--- src/rtl/laser_point_driver.sv ---
// LASER point-stream source and scorer: streams a 40-point set, waits for the core's
// DONE, then counts points covered by the two returned circles. Optional WAIT timeout via LASER_DRV_TIMEOUT_EN.
module laser_point_driver #(
  parameter int NPTS        = 40,
  parameter int RADIUS_SQ   = 16,
  parameter int TIMEOUT_CYC = 4096
) (
  input  logic       CLK,
  input  logic       RST,
  input  logic       wr_en,
  input  logic [5:0] wr_addr,
  input  logic [3:0] wr_x,
  input  logic [3:0] wr_y,
  input  logic       start,
  output logic       busy,
  output logic [3:0] X,
  output logic [3:0] Y,
  input  logic       DONE,
  input  logic [3:0] C1X,
  input  logic [3:0] C1Y,
  input  logic [3:0] C2X,
  input  logic [3:0] C2Y,
  output logic [5:0] score,
  output logic       res_valid,
  output logic       timeout,
  output logic [2:0] state_dbg
);

  typedef enum logic [2:0] {
    S_IDLE   = 3'd0,
    S_SEND   = 3'd1,
    S_WAIT   = 3'd2,
    S_SCORE  = 3'd3,
    S_REPORT = 3'd4
  } state_t;

  localparam logic [5:0] NPTS_W = 6'(NPTS);
  localparam logic [5:0] LAST_W = 6'(NPTS - 1);
  localparam logic [8:0] RSQ_W  = 9'(RADIUS_SQ);

  state_t     state, state_n;
  logic [5:0] idx, idx_n;
  logic [5:0] acc, acc_n;
  logic [3:0] c1x, c1y, c2x, c2y;
  logic       cap;
  logic       busy_n, res_valid_n, timeout_n;
  logic [3:0] x_n, y_n;
  logic [5:0] score_n;

  logic [3:0] pbuf_x [NPTS];
  logic [3:0] pbuf_y [NPTS];

  logic       wr_ok;
  logic [3:0] pt_x, pt_y, first_x, first_y;
  logic       hit;

  assign state_dbg = state;
  assign wr_ok     = wr_en && (state == S_IDLE) && (wr_addr < NPTS_W);

  // Point buffer survives reset on purpose: a restart resends the same pattern.
  always_ff @(posedge CLK) begin
    if (wr_ok) begin
      pbuf_x[wr_addr] <= wr_x;
      pbuf_y[wr_addr] <= wr_y;
    end
  end

  assign pt_x = (idx < NPTS_W) ? pbuf_x[idx] : 4'd0;
  assign pt_y = (idx < NPTS_W) ? pbuf_y[idx] : 4'd0;

  // A write to point 0 in the start cycle must appear as the first streamed point.
  assign first_x = (wr_ok && (wr_addr == 6'd0)) ? wr_x : pbuf_x[0];
  assign first_y = (wr_ok && (wr_addr == 6'd0)) ? wr_y : pbuf_y[0];

  function automatic logic in_circle(input logic [3:0] px, input logic [3:0] py,
                                     input logic [3:0] cx, input logic [3:0] cy);
    logic [3:0] dx, dy;
    logic [7:0] sx, sy;
    logic [8:0] sum;
    dx  = (px >= cx) ? (px - cx) : (cx - px);
    dy  = (py >= cy) ? (py - cy) : (cy - py);
    sx  = {4'b0, dx} * {4'b0, dx};
    sy  = {4'b0, dy} * {4'b0, dy};
    sum = {1'b0, sx} + {1'b0, sy};
    return (sum <= RSQ_W);
  endfunction

  assign hit = in_circle(pt_x, pt_y, c1x, c1y) || in_circle(pt_x, pt_y, c2x, c2y);

`ifdef LASER_DRV_TIMEOUT_EN
  localparam int          TW      = $clog2(TIMEOUT_CYC) + 1;
  localparam logic [TW-1:0] TO_LAST = TW'(TIMEOUT_CYC - 1);
  logic [TW-1:0] wait_cnt;
  logic          wait_expired;

  // Held at zero outside WAIT, so it restarts on every WAIT entry.
  always_ff @(posedge CLK) begin
    if (RST || (state != S_WAIT)) wait_cnt <= '0;
    else                          wait_cnt <= wait_cnt + 1'b1;
  end

  assign wait_expired = (wait_cnt == TO_LAST);
`else
  logic wait_expired;
  assign wait_expired = 1'b0;
`endif

  always_comb begin
    state_n     = state;
    idx_n       = idx;
    acc_n       = acc;
    cap         = 1'b0;
    x_n         = 4'd0;
    y_n         = 4'd0;
    score_n     = score;
    res_valid_n = 1'b0;
    timeout_n   = 1'b0;
    case (state)
      S_IDLE: begin
        if (start) begin
          state_n = S_SEND;
          idx_n   = 6'd1;
          acc_n   = 6'd0;
          score_n = 6'd0;
          x_n     = first_x;
          y_n     = first_y;
        end
      end
      S_SEND: begin
        if (idx == NPTS_W) begin
          state_n = S_WAIT;
        end else begin
          x_n   = pt_x;
          y_n   = pt_y;
          idx_n = idx + 6'd1;
        end
      end
      S_WAIT: begin
        if (DONE) begin
          cap     = 1'b1;
          state_n = S_SCORE;
          idx_n   = 6'd0;
          acc_n   = 6'd0;
        end else if (wait_expired) begin
          state_n     = S_REPORT;
          score_n     = 6'd0;
          res_valid_n = 1'b1;
          timeout_n   = 1'b1;
        end
      end
      S_SCORE: begin
        acc_n = acc + {5'b0, hit};
        if (idx == LAST_W) begin
          state_n     = S_REPORT;
          score_n     = acc + {5'b0, hit};
          res_valid_n = 1'b1;
        end else begin
          idx_n = idx + 6'd1;
        end
      end
      S_REPORT: begin
        state_n = S_IDLE;
      end
      default: begin
        state_n = S_IDLE;
      end
    endcase
    busy_n = (state_n != S_IDLE);
  end

  always_ff @(posedge CLK) begin
    if (RST) begin
      state     <= S_IDLE;
      idx       <= 6'd0;
      acc       <= 6'd0;
      c1x       <= 4'd0;
      c1y       <= 4'd0;
      c2x       <= 4'd0;
      c2y       <= 4'd0;
      busy      <= 1'b0;
      X         <= 4'd0;
      Y         <= 4'd0;
      score     <= 6'd0;
      res_valid <= 1'b0;
      timeout   <= 1'b0;
    end else begin
      state     <= state_n;
      idx       <= idx_n;
      acc       <= acc_n;
      busy      <= busy_n;
      X         <= x_n;
      Y         <= y_n;
      score     <= score_n;
      res_valid <= res_valid_n;
      timeout   <= timeout_n;
      if (cap) begin
        c1x <= C1X;
        c1y <= C1Y;
        c2x <= C2X;
        c2y <= C2Y;
      end
    end
  end

endmodule

--- config.mk ---
export PLATFORM = asap7
export DESIGN_NAME = laser_point_driver
export DESIGN_NICKNAME = d
export VERILOG_FILES = /design/src/rtl/laser_point_driver.sv
export SDC_FILE = /design/constraint.sdc
export NUM_CORES = 1
export LEC_CHECK = 0
export BUFFER_PORTS_ARGS = -buffer_cell BUFx2_ASAP7_75t_R
export CORE_ASPECT_RATIO = 0.9
export CORE_MARGIN = 1.5
export CORE_UTILIZATION = 45
export CORNER = BC
export CTS_BUF_LIST = BUFx4_ASAP7_75t_R BUFx8_ASAP7_75t_R
export CTS_CLUSTER_DIAMETER = 30
export CTS_CLUSTER_SIZE = 30
export DETAILED_ROUTE_END_ITERATION = 7
export PLACE_DENSITY = 0.63
export SKIP_LAST_GASP = 1
export SLEW_MARGIN = 20
export SYNTH_ARGS = -nofsm -noshare
export SYNTH_HDL_FRONTEND = slang
export SYNTH_SLANG_ARGS = --single-unit
--- constraint.sdc ---
# times in ps, capacitances in fF
create_clock -name CLK -period 810 [get_ports CLK]
set_input_delay 121.5 -clock CLK [delete_from_list [all_inputs] [get_ports CLK]]
set_output_delay 121.5 -clock CLK [all_outputs]
set_load 10 [all_outputs]
==> results by stage, run 1 <==
Setup path:
- On the critical path the largest part of the delay comes from compound AO/OA/AOI/OAI gates.
- The cell with the most instances on the worst path is FAx1.
- The startpoint class of the critical path is a flip-flop.
- The delay of the slowest cell on the worst path is 56 ps.
- STA classifies the critical path endpoint as a flip-flop.
- The required time at the worst-slack endpoint is 870 ps.
- The kind of critical path is reg2reg.
- The number of buffers and inverters on the critical path is 6.
- STA puts the critical path data arrival time at 848 ps.
- The peak fanout along the critical path is 41.
- Among all stages on the critical path, the largest delay is contributed by DFFHQNx3.

Routing:
- The detail-routed via count per cell is ~8.
- The number of detailed-routing iterations run before antenna repair is 4.
- The number of routed nets with antenna violations is 0.
- In the routed design, unresolved DRC markers number 0.
- In this run, the number of DRC markers left after iteration 0 of detailed routing was 531.
- After detailed routing, the total wire length is ~6.4 mm.
- Dividing the detail-routed wire length by the instance count gives 2.605 um.
- The total via count after detailed routing is 19.71k.

Layout:
- The fraction of final layout cells sized beyond drive strength 1 is between 20 and 25%.
- The final layout contains 2,284 nets.
- The area added between synthesis and finish is 0.9968%.
- The sequential cells in the finished layout cover a total of 108.8 um2.
- The number of antenna repair diodes is 0.
- The area taken by multi-input logic gates is 161.2 um2.
- Fill cells in the final layout number 3,204.

Floorplanning:
- The I/O pin count is 55.
- The vertical extent of the die is 27.13 um.
- In this run the core area contains between 80 and 90 standard-cell rows.
- The die covers 808.5 um2.
- The initial standard-cell utilization of the core is 45.73%.
- The horizontal extent of the die is between 20 and 30 um.
- After floorplanning, the core was sized to cover 636.4 um2.

Clocking:
- Clock tree synthesis selected as its root buffer the cell BUFx8.
- The hold-fix buffer count after cts is 0.
- The clock reaches the later pin of the worst-skew pair after 69 ps.
- TritonCTS built the clock tree.
- Clock tree synthesis inserted a total of 16 buffers.
- The maximum number of buffers from clock root to sink is 3.
- The clock transition at the registers of the reported paths is 29 ps.
- The number of clock sinks is 373.
- The H-tree depth is 1.

Synthesis:
- The area share of the largest cell type after synthesis is 37.37%.
- Counting flops with an async set or reset pin after synthesis yields a share of 0%.
- Counting distinct cell types in the post-synthesis netlist gives 47.
- Of all cell types, the one taking the most synthesized area is DFFHQNx1.
- The most common cell in the synthesized netlist is DFFHQNx1.
- After synthesis, the cell types taking the most area are DFFHQNx1 37%, AO21x1 10%, NAND2x1 9.8%, NOR2x1 9.6%, OA211x2 3.4%.
- In the synthesized netlist, the number of instances is 2,303.
- Each instance of the synthesized netlist takes up on average 0.1264 um2.
- Among all flip-flop cells after synthesis, the most frequent one is DFFHQNx1.
- Sorting the synthesized cells by how often they occur yields 373 x DFFHQNx1, 346 x AO21x1, 325 x NAND2x1, 320 x NOR2x1, 137 x INVx1.
- When the netlist entered floorplanning its net count stood at roughly 2.4k.
- The Yosys warning count is 1.
- The cell area after synthesis is 291.0 um2.
- The share of synthesized area occupied by flip-flops and latches is 37.37%.
- After synthesis the netlist holds a flip-flop and latch count of between 300 and 400.

Timing:
- The number of hold violations in the final report is 0.
- The pin slew with the least headroom to its limit is around 210 ps.
- The final setup TNS is 0 ps.
- The final-report max-slew violation count is 0.
- Setup violations remaining at the end of the flow were counted as 0.
- The headroom to the max-slew limit is 33.28%.
- The worst path uses 97.30% of the clock period.
- Setup repair after global routing left no endpoint under its margin.
- The worst path in the final design needs a cycle of between 700 and 800 ps, including I/O delays and setup.
- Clock skew on the completed layout was measured at 7.774 ps.
- The maximum frequency from static timing analysis is around 1300 MHz.
- On the final layout, the worst hold slack is 38.94 ps.

Place:
- The post-DP HPWL is 4.422 mm.
- Routability-driven placement finished with a final weighted congestion of ~0.60.
- The number of port buffers is 53.

Power and ir drop:
- The static leakage is 188.2 nW.
- Power spread over the standard cell area amounts to 7025 mW/mm2.
- The worst IR drop on VDD is around 4200 uV.

GRT:
- The pin count of the biggest net entering global routing is 44.
- Summed over all layers, the global routing overflow is 0.
- The global router's overall resource usage is 9.183%.
- The global-route wire length before repair is between 9 and 10 mm.
- The via count of the first global-routing pass is approximately 17k.

Job:
- The max capacitance violation total is 0.

Worst hold path:
- The tightest min-delay check is of the reg2reg type.

Run status:
- The flow ran to the end, and the final reports show no timing, DRC or antenna violations.
## path summary, 6_finish.rpt
check	from	endpoint	slack, ps	cells after the start
worst min-delay path	pbuf_y[7][0]$_DFFE_PP_	pbuf_y[7][0]$_DFFE_PP_	39	1
worst max register to register	flip-flop	acc[5]$_SDFFE_PP0P_	22	28
worst max-delay path	flip-flop	acc[5]$_SDFFE_PP0P_	22	28
worst min register to register	pbuf_y[7][0]$_DFFE_PP_	pbuf_y[7][0]$_DFFE_PP_	39	1
## repair_timing
item | in CTS | in global routing
setup endpoints to repair | 0 | 12
setup buffers | 0 | 5
resized for setup | 0 | 14
## cells by family (layout without fill, tap and decap cells)
family,count (synthesis),count (layout),synth area share (%)
other,1,1,0.01503
adders and majority gates,28,28,1.638
xor gates and xnor gates,35,35,1.939
AOI/OAI and AO/OA,655,655,23.96
DFF,373,373,37.37
and+or+nand+nor,901,901,27.79
buffers and inverters,310,246,7.290
## cell type report
type / instances / share of cell area, %
clock buffer: 22 / 1.186
clock inverter: 1 / 0.1389
inverter: 140 / 2.118
multi-input combinational: 1619 / 54.85
sequential: 373 / 37.03
tap: 221 / 2.193
tie: 1 / 0.01488
timing repair buffer: 83 / 2.470
## per-stage QoR
stage	utilization, %	power (mW)	area [um2]	instances	setup slack, ps
final	46.19	2.065	293.9	2460	21.84
after global routing	46.19	2.124	293.9	2460	1.198
after CTS	46.04	2.062	293.0	2455	19.39
after detailed placement	45.42	1.751	289.1	2432	15.10
after global placement	45.42	1.743	289.1	2432	21.27
after floorplan	-	1.694	291.0	2303	66.64
## power breakdown
part	leakage, nW	switching [mW]	internal, mW
sequential	52.7	0.0855	0.860
clock	3.20	0.219	0.114
combinational	132	0.390	0.395
total	188	0.695	1.37
## metal layers
metal  share of wire [%]  up-vias  routed length (um)  track usage [%]
M2                    45    11015                2897            24.94
M1                     -     7615                   -                -
M3                    45     1008                2872            16.99
M4                   8.6       70                 549            1.823
M5                   1.4        0                  90           0.9773
M7                     0        -                   0                0
M6                     0        0                   0                0
## sequential cells by signal (all words and copies together) (netlist names), named ones only
register / count
state_dbg: 3
pbuf_y: 160
c1x: 4
res_valid: 1
busy: 1
acc: 6
score: 6
X: 4
idx: 6
Y: 4
c2x: 4
c1y: 4
pbuf_x: 160
c2y: 4
## layout by cell type (no fill, tap or decap), types with 23 or more instances in the layout
cell / count
AO21x1: 346
OAI21x1: 26
AND3x1: 43
BUFx2: 53
OA21x2: 69
XNOR2x2: 27
AO33x2: 46
OA211x2: 86
INVx1: 137
OR3x1: 36
NAND2x1: 324
DFFHQNx1: 370
AND2x2: 81
OR2x2: 26
NOR2x1: 320
OR4x1: 23
No activity file was read; power rests on OpenSTA's default activity.
==> run 2: changes to the inputs <==
--- a/config.mk
+++ b/config.mk
@@ -8,13 +8,13 @@
 export BUFFER_PORTS_ARGS = -buffer_cell BUFx2_ASAP7_75t_R
 export CORE_ASPECT_RATIO = 0.9
 export CORE_MARGIN = 1.5
-export CORE_UTILIZATION = 45
+export CORE_UTILIZATION = 31
 export CORNER = BC
 export CTS_BUF_LIST = BUFx4_ASAP7_75t_R BUFx8_ASAP7_75t_R
 export CTS_CLUSTER_DIAMETER = 30
 export CTS_CLUSTER_SIZE = 30
 export DETAILED_ROUTE_END_ITERATION = 7
-export PLACE_DENSITY = 0.63
+export PLACE_DENSITY = 0.48
 export SKIP_LAST_GASP = 1
 export SLEW_MARGIN = 20
 export SYNTH_ARGS = -nofsm -noshare
==> run 2 against run 1 <==
  * Combinational power up 3.3%
  * Utilization decreased by 14 points
  * Hold slack gained 1.2 ps
  * Largest power group unchanged
==> results by stage, run 2 (synthesis gave the netlist of run 1 again) <==
GRT:
- M2 is the most crowded layer.
- The via count of the first global-routing pass came to 17.18k (+0.22%).
- The global-route M2 utilization is 18.96% (-6.0 points).
- The M3 track utilization from global routing is 13.95% (-3.0 points).
- The pin count of the biggest net entering global routing is 49 (+11%).
- The overall overflow remaining after global route was 0 (unchanged).
- The global router's overall resource usage came to 7.211% (-2.0 points).
- The M4 routing resource usage after global routing is 1.389% (-0.43 points).
- The global-route wire length before repair is 10.33 mm (+6.9%).

Clocking:
- The number of clock sinks is 373 (unchanged).
- The clock transition at the registers of the reported paths came to 27 ps (about the same).
- The cell chosen for the clock root is BUFx8.
- The number of clock buffers inserted by TritonCTS is 16 (unchanged).
- The clock tree from TritonCTS is done.
- The H-tree depth came to 1 (unchanged).
- The maximum number of buffers from clock root to sink came to 3 (unchanged).
- The hold-fix buffer count after cts is 0 (unchanged).
- The insertion delay of the later-clocked pin in the worst-skew pair is 71 ps (+2 ps).

Place:
- The minimum setup slack after placement came to 21.38 ps (+6.284 ps).
- The cell area reported after detailed placement is 291.0 um2 (+0.67%).
- The global placer's final weighted congestion is 0.5647 (-5.6%).
- The number of port buffers came to 53 (unchanged).
- The post-DP HPWL is 4.861 mm (+9.9%).

Layout:
- The area added between synthesis and finish is 2.004%.
- The area taken by multi-input logic gates is 161.8 um2 (+0.37%).
- The fraction of final layout cells sized beyond drive strength 1 is 22.67% (+0.47 points).
- The final-layout fill cell count is 4,244 (+32%).
- The largest registers in the layout are pbuf_x x160, pbuf_y x160.
- The footprint of the flip-flops and latches is 108.8 um2 (about the same).
- The design area came to 296.8 um2 (+1.0%).
- The final layout net count is 2,295 (+0.48%).
- The library cells used most frequently in the layout, excluding fill and tap cells, are 371 x DFFHQNx1, 346 x AO21x1, 325 x NAND2x1.
- The commonest non-fill, non-tap cell in the layout is DFFHQNx1.
- The number of antenna repair diodes is 0 (unchanged).

Timing:
- The final worst setup slack is 17.95 ps (-3.884 ps).
- The final setup TNS is 0 ps (unchanged).
- The pin slew with the least headroom to its limit is 224.5 ps (+10.99 ps).
- The number of hold violations in the final report is 0 (unchanged).
- The final-report max-slew violation count came to 0 (unchanged).
- The worst hold slack across all endpoints is 40.09 ps (+1.151 ps).
- The setup clock skew after layout is 8.690 ps (+0.9156 ps).
- The maximum frequency from static timing analysis came to 1263 MHz (-0.49%).
- Setup repair after global routing left no endpoint under its margin.
- The headroom to the max-slew limit came to 29.84% (-3.4 points).
- The final clock period utilization by the worst path came to 97.78% (+0.48 points).
- The final critical-path required period is 792.0 ps (+3.884 ps).
- The total setup violations reported at the end of the flow is 0 (unchanged).

Routing:
- The final wirelength is 7.086 mm (+11%).
- The detail-routed via count per cell is 7.863 (-1.9%).
- The number of remaining DRC errors is 0 (unchanged).
- The number of detailed-routing iterations run before antenna repair is 4 (unchanged).
- The number of routed nets with antenna violations was 0 (unchanged).
- The starting DRC count in detailed routing came to 490 (-7.7%).
- The total via count after detailed routing was 19.80k (+0.46%).
- The per-cell routed wire length is 2.814 um (+8.0%).

Power and ir drop:
- The total power is 2.095 mW (+1.5%).
- The worst IR drop on VDD is 3968 uV (-4.7%).
- The static leakage is 189.6 nW (+0.79%).
- The power density over cell area is 7059 mW/mm2 (+0.48%).

Job:
- The max capacitance violation total is 0 (unchanged).

Setup path:
- The delay of the slowest cell on the worst path is 70 ps (+14 ps).
- The peak fanout along the critical path is 42 (+2.4%).
- The kind of critical path is reg2reg.
- The data arrival time of the critical path came to 852 ps (+4 ps).
- The endpoint type of the worst setup path is a flip-flop.
- The cell with the biggest individual delay on the critical path is DFFHQNx3.
- The required time at the worst-slack endpoint is 870 ps (about the same).
- The worst setup path is launched from a flip-flop.
- The cell with the most instances on the worst path is FAx1.

Worst hold path:
- The startpoint of the most critical hold path is pbuf_x[7][0]$_DFFE_PP_.
- The worst hold path belongs to the class reg2reg.

Floorplanning:
- The number of core rows is 107 (+22%).
- The area inside the core boundary is 931.4 um2 (+46%).
- The initial standard-cell utilization of the core is 31.25% (-14 points).
- The horizontal extent of the die came to 35.30 um (+18%).
- The vertical extent of the die is 32.07 um (+18%).
- The I/O pin count is 55 (unchanged).
- The die footprint was 0.001132 mm2 (+40%).

Run status:
- The flow ran to the end, and the final reports show no timing, DRC or antenna violations.
==> run 2: changes by cell type in the layout (fill, tap and decap cells not counted), moves of 2 or more <==
cell,change
BUFx6f,+3
BUFx10,-2
BUFx4f,+2
BUFx3,+6
==> run 2: final timing paths <==
path / to / slack [ps] / cells past startpoint
worst max-delay path: acc[1]$_SDFFE_PP0P_ / 18 / 28
worst min-delay path: pbuf_x[7][0]$_DFFE_PP_ / 40 / 1
worst min register to register: pbuf_x[7][0]$_DFFE_PP_ / 40 / 1
worst max register to register: acc[1]$_SDFFE_PP0P_ / 18 / 28
==> run 2: cell type report <==
| cell class | instances | share of cell area [%] |
|---|---|---|
| inverter | 140 | 2.107 |
| clock inverter | 1 | 0.1375 |
| clock buffer | 22 | 1.174 |
| sequential | 373 | 36.66 |
| tap | 268 | 2.633 |
| tie | 1 | 0.01473 |
| multi-input combinational | 1621 | 54.51 |
| timing repair buffer | 92 | 2.765 |
==> run 2: critical path: cells and delay by family, from the launching register on <==
family / cells / cell delay [ps]
adders and majority gates: 6 / 185
DFF: 1 / 70
AOI/OAI and AO/OA: 9 / 200
and+or+nand+nor: 7 / 193
buffers and inverters: 6 / 96
==> run 2: metrics by stage <==
stage | util (%) | cells
finish | 31.87 | 2518
global placement | 31.25 | 2484
floorplan | - | 2303
global route | 31.87 | 2518
CTS | 31.66 | 2507
detailed placement | 31.25 | 2484
==> run 2: where the power goes <==
| part | internal (mW) | switching [mW] |
|---|---|---|
| clock | 0.114 | 0.222 |
| combinational | 0.411 | 0.401 |
| sequential | 0.860 | 0.0872 |
| total | 1.39 | 0.710 |
==> run 2: per-layer routing <==
layer / wire, um / vias to the layer above
M7: 0 / -
M6: 0 / 0
M5: 95 / 0
M4: 466 / 73
M3: 3268 / 921
M2: 3257 / 11160
M1: - / 7645
==> run 2: timing repair <==
action                                 in CTS  in global routing
resized for setup                           0                 20
setup buffers                               0                  9
setup endpoints to repair                   0                 12
endpoints found under the hold margin       0                  0
==> run 3: changes to the inputs <==
--- a/config.mk
+++ b/config.mk
@@ -10,7 +10,6 @@
 export CORE_MARGIN = 1.5
 export CORE_UTILIZATION = 31
 export CORNER = BC
-export CTS_BUF_LIST = BUFx4_ASAP7_75t_R BUFx8_ASAP7_75t_R
 export CTS_CLUSTER_DIAMETER = 30
 export CTS_CLUSTER_SIZE = 30
 export DETAILED_ROUTE_END_ITERATION = 7
==> run 3 against run 2 <==
  * Clock power increased by 26%
  * Non-clock buffer count decreased by 2
  * Highest routed layer unchanged
  * Sequential power about the same
  * Wire length decreased by 0.14%
  * Global-route usage about the same
  * Maximum frequency decreased by 0.27%
  * Critical endpoint is now acc[2]$_SDFFE_PP0P_
  * Via count about the same
  * Critical path depth unchanged
==> results by stage, run 3 (synthesis gave the netlist of run 1 again) <==
Clocking:
- The H-tree depth is 1 (unchanged).
- The number of clock buffers inserted by TritonCTS is 16 (unchanged).
- TritonCTS built the clock tree.
- The maximum number of buffers from clock root to sink came to 3 (unchanged).
- The number of clock sinks is 373 (unchanged).
- The clock transition at the registers of the reported paths is 21 ps (-7 ps).
- The insertion delay of the later-clocked pin in the worst-skew pair is 72 ps (about the same).
- Clock tree synthesis selected as its root buffer the cell BUFx8.

Floorplanning:
- The I/O pin count is 55 (unchanged).
- The horizontal extent of the die is 35.30 um (unchanged).
- The number of core rows was 107 (unchanged).
- The die footprint is 0.001132 mm2 (unchanged).
- The vertical extent of the die was 32.07 um (unchanged).
- The initial standard-cell utilization of the core is 31.25% (unchanged).
- The area inside the core boundary came to 931.4 um2 (unchanged).

Power and ir drop:
- The worst IR drop on VDD came to 4043 uV (+1.9%).
- The net switching power is 718.6 uW (+1.2%).
- The net switching fraction of the power is 33.13% (-0.76 points).
- The power density over cell area came to 7273 mW/mm2 (+3.0%).
- The internal power was 1.451 mW (+4.7%).
- The clock network power share is 19.6% (+3.6 points).
- The combinational fraction of design power is 36.7% (-2.0 points).
- The static leakage is 191.5 nW (+0.99%).
- The total power is 2.169 mW (+3.5%).
- The part of the power in registers is 43.8% (-1.4 points).

Setup path:
- The depth of the worst register-to-register path is 28 (unchanged).
- The delay of the slowest cell on the worst path was 66 ps (-4 ps).
- The critical path is of the reg2reg type.
- The data arrival time of the critical path is 856 ps (+4 ps).
- STA classifies the critical path startpoint as a flip-flop.
- The cell with the biggest individual delay on the critical path is DFFHQNx3.
- The slack of the worst reg-to-reg path is 16 ps (-2 ps).
- The capture instance of the worst register-to-register path is acc[2]$_SDFFE_PP0P_.
- The top cell family by delay on the critical path is compound AO/OA/AOI/OAI gates.
- The required time at the worst-slack endpoint is 872 ps (+2 ps).
- The peak fanout along the critical path is 48 (+14%).
- The buffers plus inverters on the worst setup path came to 5 (-1).
- The cell with the most instances on the worst path is FAx1.
- The endpoint type of the worst setup path is a flip-flop.

Routing:
- The total via count after detailed routing is 19.81k (+0.035%).
- The per-cell routed wire length is 2.814 um (about the same).
- The number of detailed-routing iterations run before antenna repair was 4 (unchanged).
- The number of routed nets with antenna violations is 0 (unchanged).
- The detail-routed via count per cell is 7.875 (+0.15%).
- The routed length on M2 is 3.275 mm (+0.55%).
- The highest metal layer carrying signal wires in the routed design is M5.
- The starting DRC count in detailed routing is 463 (-5.5%).
- The final wirelength is 7.076 mm (-0.14%).
- The number of remaining DRC errors is 0 (unchanged).
- The M3 routed wirelength is 3.258 mm (-0.31%).
- The M4 wire length is 439 um (-5.8%).

Timing:
- The pin slew with the least headroom to its limit is 221.7 ps (-2.784 ps).
- The maximum frequency from static timing analysis came to 1259 MHz (-0.27%).
- The final critical-path required period is 794.2 ps (+2.147 ps).
- The final clock period utilization by the worst path is 98.05% (+0.27 points).
- The final setup TNS came to 0 ps (unchanged).
- The headroom to the max-slew limit is 30.71% (+0.87 points).
- The number of hold violations in the final report is 0 (unchanged).
- The setup clock skew after layout is 10.74 ps (+2.050 ps).
- The total setup violations reported at the end of the flow is 0 (unchanged).
- The final-report max-slew violation count is 0 (unchanged).

Place:
- The cell area reported after detailed placement is 291.0 um2 (unchanged).
- The post-DP HPWL is 4.861 mm (unchanged).
- The global placer's final weighted congestion came to 0.5647 (unchanged).
- The number of port buffers is 53 (unchanged).

Layout:
- The largest registers in the layout are pbuf_x x160, pbuf_y x160.
- The design area is 298.3 um2 (+0.48%).
- The final layout net count is 2,292 (-0.13%).
- The library cells used most frequently in the layout, excluding fill and tap cells, are 371 x DFFHQNx1, 346 x AO21x1, 325 x NAND2x1.
- The footprint of the flip-flops and latches came to 108.8 um2 (unchanged).
- The final-layout fill cell count is 4,237 (-0.16%).
- The commonest non-fill, non-tap cell in the layout is DFFHQNx1.
- Relative to the synthesized area, the layout overhead comes to 2.495%.
- The fraction of final layout cells sized beyond drive strength 1 is 22.56% (-0.10 points).
- The area taken by multi-input logic gates came to 161.6 um2 (-0.14%).
- The number of antenna repair diodes is 0 (unchanged).

Worst hold path:
- The path with the worst hold slack has its endpoint at pbuf_x[7][0]$_DFFE_PP_.
- The startpoint of the most critical hold path is pbuf_x[7][0]$_DFFE_PP_.
- The count of cells along the worst hold path is 1 (unchanged).
- The worst hold path belongs to the class reg2reg.

Run status:
- The flow ran to the end, and the final reports show no timing, DRC or antenna violations.

GRT:
- The overall overflow remaining after global route is 0 (unchanged).
- The global router's overall resource usage came to 7.213% (about the same).
- The via count of the first global-routing pass was 17.15k (-0.19%).
- The pin count of the biggest net entering global routing is 49 (unchanged).
- The global-route wire length before repair is 10.33 mm (unchanged).

Job:
- The max capacitance violation total is 0 (unchanged).
run 3: worst max path at each step:
| stage | startpoint | end | slack (ps) | depth (start not counted) |
|---|---|---|---|---|
| detailed placement | flip-flop | acc[2]$_SDFFE_PP0P_ | 21 | 27 |
| global route | flip-flop | acc[1]$_SDFFE_PP0P_ | -0.2 | 28 |
| floorplan | flip-flop | acc[2]$_SDFFE_PP0P_ | 67 | 30 |
| global placement | flip-flop | acc[2]$_SDFFE_PP0P_ | 24 | 28 |
| finish | flip-flop | acc[2]$_SDFFE_PP0P_ | 16 | 28 |
| CTS | flip-flop | acc[2]$_SDFFE_PP0P_ | 25 | 27 |
run 3: timing repair:
item | 4_1_cts | 5_1_grt
resized for setup | 0 | 19
setup endpoints to repair | 0 | 12
setup buffers | 0 | 7
hold buffers | 0 | 0
run 3: power by group through the flow:
stage | logic (mW) | clock network, mW | registers (mW)
after floorplan | 0.728 | 0 | 0.966
after global placement | 0.777 | 0 | 0.976
after CTS | 0.783 | 0.433 | 0.951
final | 0.796 | 0.424 | 0.949
after global routing | 0.833 | 0.450 | 0.955
after detailed placement | 0.781 | 0 | 0.975
run 3: final cells by class:
class	count	share of cell area, %
timing repair buffer	90	2.674
sequential	373	36.48
tap	268	2.620
multi-input combinational	1620	54.17
clock inverter	1	0.1369
tie	1	0.01466
clock buffer	22	1.804
inverter	140	2.097
run 3: metal layers:
layer / vias up / GRT usage (%)
M5: 0 / 0.7535
M7: - / 0
M3: 881 / 13.94
M4: 76 / 1.331
M6: 0 / 0
M2: 11213 / 19.02
M1: 7636 / -
run 3: stage by stage:
stage,std cells,utilization [%],hold slack [ps],setup slack [ps]
3_5_place_dp,2484,31.25,39.56,21.38
4_1_cts,2507,31.87,39.74,24.91
6_report,2515,32.03,39.30,15.81
3_3_place_gp,2484,31.25,38.79,23.79
5_1_grt,2515,32.03,41.01,-0.2137
2_1_floorplan,2303,-,36.59,66.64
